<file path="config.mk">
export PLATFORM = ihp-sg13g2
export DESIGN_NAME = bolme_denetleyici
export DESIGN_NICKNAME = d
export VERILOG_FILES = /design/src/rtl/bolme_denetleyici_pkg.sv /design/src/rtl/bolme_hizli_yol.sv /design/src/rtl/bolme_denetleyici.sv
export SDC_FILE = /design/constraint.sdc
export NUM_CORES = 1
export LEC_CHECK = 0
export ABC_AREA = 0
export BUFFER_PORTS_ARGS = -buffer_cell sg13g2_buf_2
export CORE_AREA = 30 30 204 207
export DETAILED_ROUTE_END_ITERATION = 8
export DIE_AREA = 0 0 234 237
export PLACE_DENSITY = 0.86
export SYNTH_ARGS = -nofsm -noshare
export SYNTH_HDL_FRONTEND = slang
export SYNTH_SLANG_ARGS = --single-unit
</file>
<file path="constraint.sdc">
create_clock -name clk_i -period 3 [get_ports clk_i]
set_input_delay 0.3 -clock clk_i [delete_from_list [all_inputs] [get_ports clk_i]]
set_output_delay 0.3 -clock clk_i [all_outputs]
set_load 0.1 [all_outputs]
</file>
<file path="src/rtl/bolme_denetleyici_pkg.sv">
// bolme_denetleyici_pkg
//   Shared execute-stage definitions for the divide path: integer
//   divide/remainder op codes (the same codes division_unit decodes)
//   and small op-classification helpers.
package bolme_denetleyici_pkg;

    localparam logic [3:0] INT_DIV  = 4'h4;
    localparam logic [3:0] INT_DIVU = 4'h5;
    localparam logic [3:0] INT_REM  = 4'h6;
    localparam logic [3:0] INT_REMU = 4'h7;

    // True for the four op codes this controller is allowed to accept.
    function automatic logic gecerli_islem(input logic [3:0] islem);
        return (islem == INT_DIV)  || (islem == INT_DIVU) ||
               (islem == INT_REM)  || (islem == INT_REMU);
    endfunction

    // True for the signed variants (DIV, REM).
    function automatic logic isaretli(input logic [3:0] islem);
        return (islem == INT_DIV) || (islem == INT_REM);
    endfunction

    // True for quotient-producing ops (DIV, DIVU); false for remainders.
    function automatic logic bolum_mu(input logic [3:0] islem);
        return (islem == INT_DIV) || (islem == INT_DIVU);
    endfunction

endpackage

</file>
<file path="src/rtl/bolme_hizli_yol.sv">
// bolme_hizli_yol
//   Combinational RISC-V divide fast-path resolver.
//   islem   : op code (INT_DIV/DIVU/REM/REMU)
//   bolunen : dividend
//   bolen   : divisor
//   isabet  : 1 when the result is fixed by the ISA without dividing
//   sonuc   : that fixed result (don't-care when isabet = 0)
module bolme_hizli_yol
    import bolme_denetleyici_pkg::*;
#(
    parameter int unsigned VERI_BIT = 32
) (
    input  logic [3:0]          islem,
    input  logic [VERI_BIT-1:0] bolunen,
    input  logic [VERI_BIT-1:0] bolen,
    output logic                isabet,
    output logic [VERI_BIT-1:0] sonuc
);

    localparam logic [VERI_BIT-1:0] EN_KUCUK = {1'b1, {(VERI_BIT-1){1'b0}}};
    localparam logic [VERI_BIT-1:0] EKSI_BIR = '1;

    always_comb begin
        isabet = 1'b0;
        sonuc  = '0;
        if (bolen == '0) begin
            // divide by zero: quotient all-ones, remainder is the dividend
            isabet = 1'b1;
            sonuc  = bolum_mu(islem) ? EKSI_BIR : bolunen;
        end else if (isaretli(islem) && (bolunen == EN_KUCUK) && (bolen == EKSI_BIR)) begin
            // signed overflow: quotient wraps to the dividend, remainder 0
            isabet = 1'b1;
            sonuc  = bolum_mu(islem) ? EN_KUCUK : '0;
        end
    end

endmodule

</file>
<file path="src/rtl/bolme_denetleyici.sv">
// bolme_denetleyici
//   Execute-stage issue/collect controller around division_unit. Accepts
//   one divide/remainder op, resolves divide-by-zero, signed overflow and
//   exact repeats of the last computed op locally, otherwise launches
//   division_unit and waits for bitti. Stalls upstream while busy and
//   holds the result until writeback accepts it.
//   clk_i/rst_i          : clock, async active-low reset
//   gecerli_i..hedef_*_i : issue channel;  durdur_o : upstream stall
//   bolum_*              : division_unit launch/collect channel
//   sonuc_o, hedef_yazmac_o, sonuc_gecerli_o, sonuc_hazir_i : writeback
module bolme_denetleyici
    import bolme_denetleyici_pkg::*;
#(
    parameter int unsigned VERI_BIT   = 32,
    parameter int unsigned YAZMAC_BIT = 5
) (
    input  logic                  clk_i,
    input  logic                  rst_i,
    input  logic                  gecerli_i,
    input  logic [3:0]            islem_i,
    input  logic [VERI_BIT-1:0]   bolunen_i,
    input  logic [VERI_BIT-1:0]   bolen_i,
    input  logic [YAZMAC_BIT-1:0] hedef_yazmac_i,
    output logic                  durdur_o,
    output logic                  bolum_enable_o,
    output logic [3:0]            bolum_islem_o,
    output logic [VERI_BIT-1:0]   bolum_bolunen_o,
    output logic [VERI_BIT-1:0]   bolum_bolen_o,
    input  logic [VERI_BIT-1:0]   bolum_sonuc_i,
    input  logic                  bolum_bitti_i,
    output logic [VERI_BIT-1:0]   sonuc_o,
    output logic [YAZMAC_BIT-1:0] hedef_yazmac_o,
    output logic                  sonuc_gecerli_o,
    input  logic                  sonuc_hazir_i
);

    typedef enum logic [1:0] {
        BOS   = 2'd0,
        HESAP = 2'd1,
        SONUC = 2'd2
    } durum_e;

    durum_e durum, durum_sonraki;

    // latched operation, driven straight to division_unit
    logic [3:0]            islem_q;
    logic [VERI_BIT-1:0]   bolunen_q;
    logic [VERI_BIT-1:0]   bolen_q;
    logic [YAZMAC_BIT-1:0] hedef_q;
    logic [VERI_BIT-1:0]   sonuc_q;

    // reuse store: key and result of the last normal-path operation
    logic                  tekrar_gecerli;
    logic [3:0]            tekrar_islem;
    logic [VERI_BIT-1:0]   tekrar_bolunen;
    logic [VERI_BIT-1:0]   tekrar_bolen;
    logic [VERI_BIT-1:0]   tekrar_sonuc;

    logic                  hizli_isabet;
    logic [VERI_BIT-1:0]   hizli_sonuc;
    logic                  kabul;
    logic                  tekrar_isabet;
    logic                  bitti;

    bolme_hizli_yol #(
        .VERI_BIT (VERI_BIT)
    ) u_hizli_yol (
        .islem   (islem_i),
        .bolunen (bolunen_i),
        .bolen   (bolen_i),
        .isabet  (hizli_isabet),
        .sonuc   (hizli_sonuc)
    );

    assign kabul         = (durum == BOS) && gecerli_i && gecerli_islem(islem_i);
    assign tekrar_isabet = tekrar_gecerli && (islem_i == tekrar_islem) &&
                           (bolunen_i == tekrar_bolunen) && (bolen_i == tekrar_bolen);
    assign bitti         = (durum == HESAP) && bolum_bitti_i;

    always_ff @(posedge clk_i or negedge rst_i) begin
        if (!rst_i) begin
            durum <= BOS;
        end else begin
            durum <= durum_sonraki;
        end
    end

    always_comb begin
        durum_sonraki   = durum;
        durdur_o        = 1'b1;
        bolum_enable_o  = 1'b0;
        sonuc_gecerli_o = 1'b0;
        case (durum)
            BOS: begin
                durdur_o = 1'b0;
                if (kabul) begin
                    durum_sonraki = (hizli_isabet || tekrar_isabet) ? SONUC : HESAP;
                end
            end
            HESAP: begin
                bolum_enable_o = 1'b1;
                if (bolum_bitti_i) begin
                    durum_sonraki = SONUC;
                end
            end
            SONUC: begin
                sonuc_gecerli_o = 1'b1;
                if (sonuc_hazir_i) begin
                    durum_sonraki = BOS;
                end
            end
            default: begin
                durum_sonraki = BOS;
            end
        endcase
    end

    always_ff @(posedge clk_i or negedge rst_i) begin
        if (!rst_i) begin
            islem_q        <= '0;
            bolunen_q      <= '0;
            bolen_q        <= '0;
            hedef_q        <= '0;
            sonuc_q        <= '0;
            tekrar_gecerli <= 1'b0;
            tekrar_islem   <= '0;
            tekrar_bolunen <= '0;
            tekrar_bolen   <= '0;
            tekrar_sonuc   <= '0;
        end else begin
            if (kabul) begin
                islem_q   <= islem_i;
                bolunen_q <= bolunen_i;
                bolen_q   <= bolen_i;
                hedef_q   <= hedef_yazmac_i;
                // fast-path rules take priority over a reuse hit
                if (hizli_isabet) begin
                    sonuc_q <= hizli_sonuc;
                end else if (tekrar_isabet) begin
                    sonuc_q <= tekrar_sonuc;
                end
            end
            if (bitti) begin
                sonuc_q        <= bolum_sonuc_i;
                tekrar_gecerli <= 1'b1;
                tekrar_islem   <= islem_q;
                tekrar_bolunen <= bolunen_q;
                tekrar_bolen   <= bolen_q;
                tekrar_sonuc   <= bolum_sonuc_i;
            end
        end
    end

    assign bolum_islem_o   = islem_q;
    assign bolum_bolunen_o = bolunen_q;
    assign bolum_bolen_o   = bolen_q;
    assign sonuc_o         = sonuc_q;
    assign hedef_yazmac_o  = hedef_q;

endmodule
</file>
== Word-level counts from Yosys, hierarchy flattened ==
Cells that the tools add are included.
Storage, ports and cells
  output and inout port bits: 108
  register bits: 208
  input bits: 110
Operators by class
  muxes and demuxes: 18
  eq/ne operators: 14
  reductions and logical operators: 19
Operator list (number)
  2-to-1 mux 32 bit: 8
  == test 32 bit: 2
  == test 32 bit (second input constant): 2
  logical NOT 32 bit: 1
  == test 4 x 3 -> 1 bit (second input constant): 4
  logical AND 1 bit: 8
  2-to-1 mux 2 bit: 4
  != test 2 bit (second input constant): 3
  one-hot mux 2 bit (3 select lines): 1
  logical OR 1 bit: 5
  2-to-1 mux 1 bit: 5
  == test 4 bit: 1
  AND reduction 3 bit: 1
  nonzero test 3 bit: 1
  == test 2 x 1 -> 1 bit (second input constant): 1
  == test 2 bit (second input constant): 1
  logical NOT 2 bit: 1
  AND reduction 2 bit: 1
  nonzero test 2 bit: 1

== Logic depth before layout (Yosys ltp) ==
Gate-level depths: netlist of the first run.
  word-level depth: 10
  mapped depth: 10
  depth with buffers taken out: 7

== By module ==
Synthesis of the first run repeated with hierarchy kept, for this count alone.
Second synthesis, totals
  cell total of the unflattened synthesis: 1066
  area total of the unflattened synthesis: 19948.1 µm²
Modules (own cells, without submodules)
  bolme_denetleyici: cells each 952, area each 18928.4 µm², times used 1
  bolme_hizli_yol: cells each 114, area each 1019.7 µm², times used 1

== Least setup slack after synthesis of the first run ==
No wires, ideal clock.
  path kind: reg-to-reg
  start: register durum[0]
  end: register tekrar_bolunen[17]
  path slack: 1.106 ns
  data required time: 2.874 ns
  library setup time: 0.126 ns
  path buffers: 4
  clock period less this slack: 1.894 ns
  arrival: 1.768 ns
  cell stages (with the launch flop): 8
  path through: dfrbpq_1 nor2b_1 and2_1 buf_2 buf_2 buf_4 buf_2 mux2_1
Between the ends
  longest elaborated chain between the ends: 2
Ends and longest elaborated chain
  start: declaration: RTL line bolme_denetleyici.sv:43  | durum_e durum, durum_sonraki;
  start signal: assignment: RTL line bolme_denetleyici.sv:84  | durum <= durum_sonraki;
  == test 2 x 1 -> 1 bit: RTL line bolme_denetleyici.sv:78  | assign bitti = (durum == HESAP) && bolum_bitti_i;
  logical AND 1 bit: RTL line bolme_denetleyici.sv:78
  end signal: assignment: RTL line bolme_denetleyici.sv:147  | tekrar_bolunen <= bolunen_q;
  end: declaration: RTL line bolme_denetleyici.sv:55  | logic [VERI_BIT-1:0] tekrar_bolunen;
No other way between the ends.
A chain may end at the register's enable or synchronous reset.

== Worst setup path in the final report of the first run ==
  start: register durum[0]
  end: register tekrar_bolen[18]
Between the ends
  longest elaborated chain between the ends: 2
Ends and longest elaborated chain
  == test 2 x 1 -> 1 bit: RTL line bolme_denetleyici.sv:78
  logical AND 1 bit: RTL line bolme_denetleyici.sv:78
  end signal: assignment: RTL line bolme_denetleyici.sv:148  | tekrar_bolen <= bolen_q;
  end: declaration: RTL line bolme_denetleyici.sv:56  | logic [VERI_BIT-1:0] tekrar_bolen;
No other way between the ends.

==> impl_metrics.ini, run 1 <==
[synthesis]
synth_area_per_cell_um2 = 21.8
ys_seq_area_share_pct = 58.1
synthCells = 806
ys_seq_elements = 208
synth_cell_types = 33
synth-warning-count = 1
synth.cell_area_um2 = 17600
syn_nets = 916

[clock_network]
clock_latency_ns = 0.30
cts_setup_buffers = 0
cts_num_sinks = 208
cts_tree = built
cts_buffers = 31
holdBufCountCts = 0
cts_max_path_buffers = 3
clockRootBuffer = buf_8
h-tree-depth = 2
post_cts_resized = 0
clk_pin_slew_ns = 0.03

[route]
metal3_length_mm = 19.9
drt-pass1-iter-count = 4
detail_route.iter0.violations = 433
via_per_inst = 6.46
vias = 7105
wl_per_cell_um = 38.2
wl_metal4_mm = 1.21
ant_nets = 0
wl_mm = 42.0
route.detailed.drc = 0
metal2Wirelength_mm = 20.9

[worst_setup_path]
crit_type = reg2reg
crit_chain = nor2b_1 -> and2_1 -> buf_1 -> buf_1 -> buf_1 -> buf_1 -> buf_1 -> mux2_1
worstSetupStartpointType = register
cp_slowest_cell = buf_1
cp_slowest_stage_delay_ns = 0.26
required_ns = 3.18
cpMostUsedCell = buf_1
crit_fanout = 8
end_kind = register
cp.arrival_ns = 2.16

[outcome]
status = complete, no violations

[sta]
hold_violations = 0
setup_viol = 0
finalClockSkew_ns = 0.0110
drv_fanout = 0
max_slew_margin_pct = 86.6
tns_ns = 0
fmax_mhz = 505
worst_pin_slew_ns = 0.335
report.final.slew_viol_count = 0
rsz0062_at_grt = no
min_period_ns = 1.98
fin_crit_sh_pct = 66.1

[layout]
nets = 1210
stdcell_area_um2 = 21000
seq_area_um2 = 10200
fill_cells = 1267
utilization_pct = 69.7
multi_input_area_um2 = 6540
areaGrowthSynthToFinish_pct = 19.9
drive_above_1_share_pct = 25.0
antenna_cells = 0

[power_and_ir_drop]
p_leak_nw = 744
total_power_mw = 11.3
ir_worst_vdd_uv = 9700
power-per-cell-area_nw_per_um2 = 535

[global_route]
grt_max_degree = 9
grt_pass1_vias = 7551
grt_remaining_overflow = 0
track_usage_pct = 9.79
grt_pass1_wl_mm = 60.0
antenna_found_initial = 0

[worst_hold_path]
holdCritPathClass = in2reg

[placed_design]
gp_congestion = 0.591
place_area_um2 = 19700
port_buffers = 217
dp_hpwl_mm = 34.5

[die]
tap_cells = 0
start_util_pct = 58.1
die_h_um = 237
std_cell_rows = 46
die_area_um2 = 55500
die_w_um = 234
ioPinCount = 218
core-area_um2 = 30200

[flow_run]
maxCapViolCount = 0
## worst paths after layout
| kind | start | to | slack [ns] | cells after the start |
|---|---|---|---|---|
| worst max-delay path | durum[0] | tekrar_bolen[18] | 1.02 | 8 |
| worst min-delay path | bolum_sonuc_i[7] | tekrar_sonuc[7] | 0.18 | 3 |
| worst max register to register | durum[0] | tekrar_bolen[18] | 1.02 | 8 |
| worst min register to register | durum[1] | durum[0] | 0.28 | 1 |
| max in group asynchronous | rst_i | tekrar_bolunen[0] | 1.97 | 5 |
| min in group asynchronous | rst_i | tekrar_bolen[6] | 0.23 | 1 |
## area by class of cell
| type | instances | share of cell area, % |
|---|---|---|
| Clock buffer | 33 | 6.59 |
| Inverter | 58 | 1.50 |
| Multi-Input combinational cell | 497 | 31.1 |
| Sequential cell | 208 | 48.4 |
| Timing Repair Buffer | 304 | 12.4 |
## logic make-up after synthesis
kind of cell    count (synthesis)  share of synthesized area [%]
xor+xnor                       49                           4.05
simple gates                  160                           9.26
compound gates                123                           6.91
flops                         208                           58.1
buf+inv                       101                           4.65
mux                           165                           17.1
## where the power goes
part	internal, mW	total (mW)	switching [mW]
logic	0.981	3.37	2.39
clock network	1.47	2.24	0.774
registers	5.20	5.64	0.436
## stage by stage
step                      hold WS (ns)  worst slack, ns  cells
after global placement           0.263            0.922   1067
after floorplan                  0.247             1.11    806
after detailed placement         0.268            0.874   1067
final                            0.182             1.02   1100
after global routing             0.162            0.920   1100
after CTS                        0.165             1.04   1100
## layout by cell type (no fill, tap or decap), drive strengths merged
| master | synthesis | routed |
|---|---|---|
| a21o | 2 | 2 |
| a21oi | 4 | 4 |
| a221oi | 1 | 1 |
| a22oi | 42 | 42 |
| and2 | 1 | 1 |
| and4 | 1 | 1 |
| buf | 43 | 337 |
| dfrbpq | 208 | 208 |
| inv | 58 | 58 |
| mux2 | 165 | 165 |
| nand2 | 42 | 42 |
| nand2b | 4 | 4 |
| nand3b | 1 | 1 |
| nand4 | 19 | 19 |
| nor2 | 8 | 8 |
| nor2b | 19 | 19 |
| nor3 | 3 | 3 |
| nor4 | 30 | 30 |
| o21ai | 74 | 74 |
| or2 | 30 | 30 |
| or3 | 1 | 1 |
| or4 | 1 | 1 |
| xnor2 | 1 | 1 |
| xor2 | 48 | 48 |
## cell usage after synthesis
library cell | instances | area share, %
or4_1 | 1 | 0.083
and2_1 | 1 | 0.052
mux2_1 | 165 | 17
inv_1 | 58 | 1.8
or2_1 | 30 | 1.6
a21o_2 | 2 | 0.17
a221oi_1 | 1 | 0.083
buf_2 | 15 | 0.78
xor2_1 | 48 | 4.0
nand3b_1 | 1 | 0.072
and4_1 | 1 | 0.083
a21oi_1 | 3 | 0.16
nand2b_1 | 3 | 0.16
nor2b_1 | 19 | 0.98
nor3_2 | 1 | 0.093
nor2_1 | 7 | 0.29
buf_16 | 3 | 0.78
buf_4 | 2 | 0.17
a21oi_2 | 1 | 0.083
buf_8 | 2 | 0.27
buf_1 | 21 | 0.87
o21ai_1 | 74 | 3.8
or3_1 | 1 | 0.072
xnor2_1 | 1 | 0.083
nand2_1 | 42 | 1.7
nor4_2 | 13 | 1.6
nor2_2 | 1 | 0.062
dfrbpq_1 | 208 | 58
nand4_1 | 19 | 1.2
nor3_1 | 2 | 0.10
nand2b_2 | 1 | 0.083
nor4_1 | 17 | 1.1
a22oi_1 | 42 | 2.6
## flip-flops by register name, summed over array words and instances (netlist names), 2 cells and up
name and count:
bolum_bolen_o 32, bolum_bolunen_o 32, bolum_islem_o 4, durum 2
hedef_yazmac_o 5, sonuc_o 32, tekrar_bolen 32, tekrar_bolunen 32
tekrar_islem 4, tekrar_sonuc 32
## metal layers
| layer | vias up | global-route usage [%] | share of wire [%] |
|---|---|---|---|
| Metal3 | 191 | 16.7 | 47 |
| Metal1 | 3587 | - | - |
| Metal5 | - | 0 | 0 |
| Metal4 | 0 | 0.112 | 2.9 |
| Metal2 | 3327 | 23.0 | 50 |
## worst max-delay path, delay by kind of cell (launching register included)
family / cells / cell delay [ns]
flip-flops: 1 / 0.21
AND/OR/NAND/NOR: 2 / 0.36
multiplexers: 1 / 0.20
buffers and inverters: 5 / 1.09
Power figures use the tool's default switching activity.
==> run 2, diff against run 1 <==
--- a/config.mk
+++ b/config.mk
@@ -7,10 +7,10 @@
 export LEC_CHECK = 0
 export ABC_AREA = 0
 export BUFFER_PORTS_ARGS = -buffer_cell sg13g2_buf_2
-export CORE_AREA = 30 30 204 207
+export CORE_AREA = 30 30 219 222
 export DETAILED_ROUTE_END_ITERATION = 8
-export DIE_AREA = 0 0 234 237
-export PLACE_DENSITY = 0.86
+export DIE_AREA = 0 0 249 252
+export PLACE_DENSITY = 0.78
 export SYNTH_ARGS = -nofsm -noshare
 export SYNTH_HDL_FRONTEND = slang
 export SYNTH_SLANG_ARGS = --single-unit
==> constraint.sdc (replaced) <==
create_clock -name clk_i -period 1.8 [get_ports clk_i]
set_input_delay 0.18 -clock clk_i [delete_from_list [all_inputs] [get_ports clk_i]]
set_output_delay 0.18 -clock clk_i [all_outputs]
set_load 0.1 [all_outputs]
==> run 2 against run 1 <==
  * Clock power is 67% higher
  * Clock-buffer cell count is the same
  * Final cell count up 3.5%
  * Clock skew down 0.0024 ns
  * Global-route usage is 0.84 points lower
  * Die area increased by 13%
==> impl_metrics.ini, run 2 (synthesis results as in run 1) <==
[layout]
seq_area_um2 = 10200
areaGrowthSynthToFinish_pct = 22.1
stdcell_area_um2 = 21400
utilization_pct = 60.1
antenna_cells = 0
fill_cells = 1720
multi_input_area_um2 = 6560
nets = 1249
final_cell_mix = buf_2, dfrbpq_1, mux2_1
drive_above_1_share_pct = 25.5
mostFrequentLayoutCell = buf_2
stdcell_count = 1139

[worst_setup_path]
cp_slowest_cell = nor4_1
critical-path-top-delay-family = simple AND/OR/NAND/NOR gates
crit_type = reg2reg
worstSetupStartpointType = register
crit_fanout = 8
required_ns = 1.98
crit_chain = xor2_1 -> nor4_1 -> nand4_1 -> nor4_2 -> a21o_2 -> a21oi_2 -> buf_2 -> mux2_1
end_kind = register
cp_slowest_stage_delay_ns = 0.29
cp.buffers_inverters = 1
cp.arrival_ns = 1.91

[route]
detail_route.iter0.violations = 455
metal2Wirelength_mm = 21.8
metal3_length_mm = 20.3
ant_nets = 0
route.detailed.drc = 0
drt-pass1-iter-count = 4
vias = 7303
wl_mm = 43.8
via_per_inst = 6.41
wl_per_cell_um = 38.5
wl_metal4_mm = 1.75

[placed_design]
gp_congestion = 0.570
dp_hpwl_mm = 36.2
port_buffers = 217
dpl.cell_count = 1106
place_ws_ns = 0.0420
place_area_um2 = 20000

[clock_network]
cts_max_path_buffers = 3
clk_pin_slew_ns = 0.03
cts_tree = built
holdBufCountCts = 0
clockRootBuffer = buf_8
cts_num_sinks = 208
clock_latency_ns = 0.30
cts_setup_buffers = 0
post_cts_resized = 0
h-tree-depth = 2
cts_buffers = 31

[global_route]
antenna_found_initial = 0
grt_pass1_wl_mm = 62.4
metal2_usage_pct = 21.0
top_usage_layer = Metal2
metal3_usage_pct = 14.9
grt_pass1_vias = 7734
grt_use_metal4_pct = 0.460
grt_remaining_overflow = 0
grt_max_degree = 9
track_usage_pct = 8.95

[die]
ioPinCount = 218
die_w_um = 249
std_cell_rows = 50
die_area_um2 = 62700
die_h_um = 252
tap_cells = 0
start_util_pct = 49.2
core-area_um2 = 35700

[power_and_ir_drop]
p_leak_nw = 1060
power-per-cell-area_nw_per_um2 = 877
ir_worst_vdd_uv = 12600
total_power_mw = 18.8

[sta]
worst_pin_slew_ns = 0.327
whs_ns = 0.0662
tns_ns = 0
fmax_mhz = 580
max_slew_margin_pct = 87.0
setup_viol = 0
report.final.slew_viol_count = 0
fin_ws_ns = 0.0766
fin_crit_sh_pct = 95.7
drv_fanout = 0
finalClockSkew_ns = 0.00861
min_period_ns = 1.72
hold_violations = 0

[outcome]
status = complete, no violations

[worst_hold_path]
holdCritPathClass = in2reg

[flow_run]
maxCapViolCount = 0
==> run 2: cell types whose count changed in the layout (fill, tap and decap cells not counted), sizes merged <==
cell | before | now
buf | 337 | 376
==> run 2: area by class of cell <==
class / instances / share of cell area, %
Multi-Input combinational cell: 497 / 30.6
Timing Repair Buffer: 343 / 13.9
Clock buffer: 33 / 6.48
Sequential cell: 208 / 47.5
Inverter: 58 / 1.47
==> run 2: worst paths after layout <==
| check | from | to | slack, ns | cells after the start |
|---|---|---|---|---|
| worst max-delay path | tekrar_bolunen[8] | sonuc_o[23] | 0.08 | 8 |
| max in group asynchronous | rst_i | sonuc_o[27] | 0.99 | 4 |
| min in group asynchronous | rst_i | bolum_bolen_o[6] | 0.14 | 1 |
| worst max register to register | tekrar_bolunen[8] | sonuc_o[23] | 0.08 | 8 |
| worst min-delay path | bolum_sonuc_i[20] | tekrar_sonuc[20] | 0.07 | 3 |
| worst min register to register | durum[1] | durum[0] | 0.28 | 1 |
==> run 2: power by group <==
part | internal [mW] | switching [mW]
clock | 2.45 | 1.31
combinational | 1.65 | 4.00
sequential | 8.67 | 0.721
total | 12.8 | 6.03
==> run 2: tightest hold or removal path: stages <==
cell,delay [ns]
buf_2,0.06
inv_1,0.03
o21ai_1,0.06
==> run 2: routing by layer <==
layer / up-vias / share of wire [%]
Metal1: 3670 / -
Metal2: 3403 / 50
Metal3: 226 / 46
Metal4: 4 / 4.0
Metal5: - / 0.0046
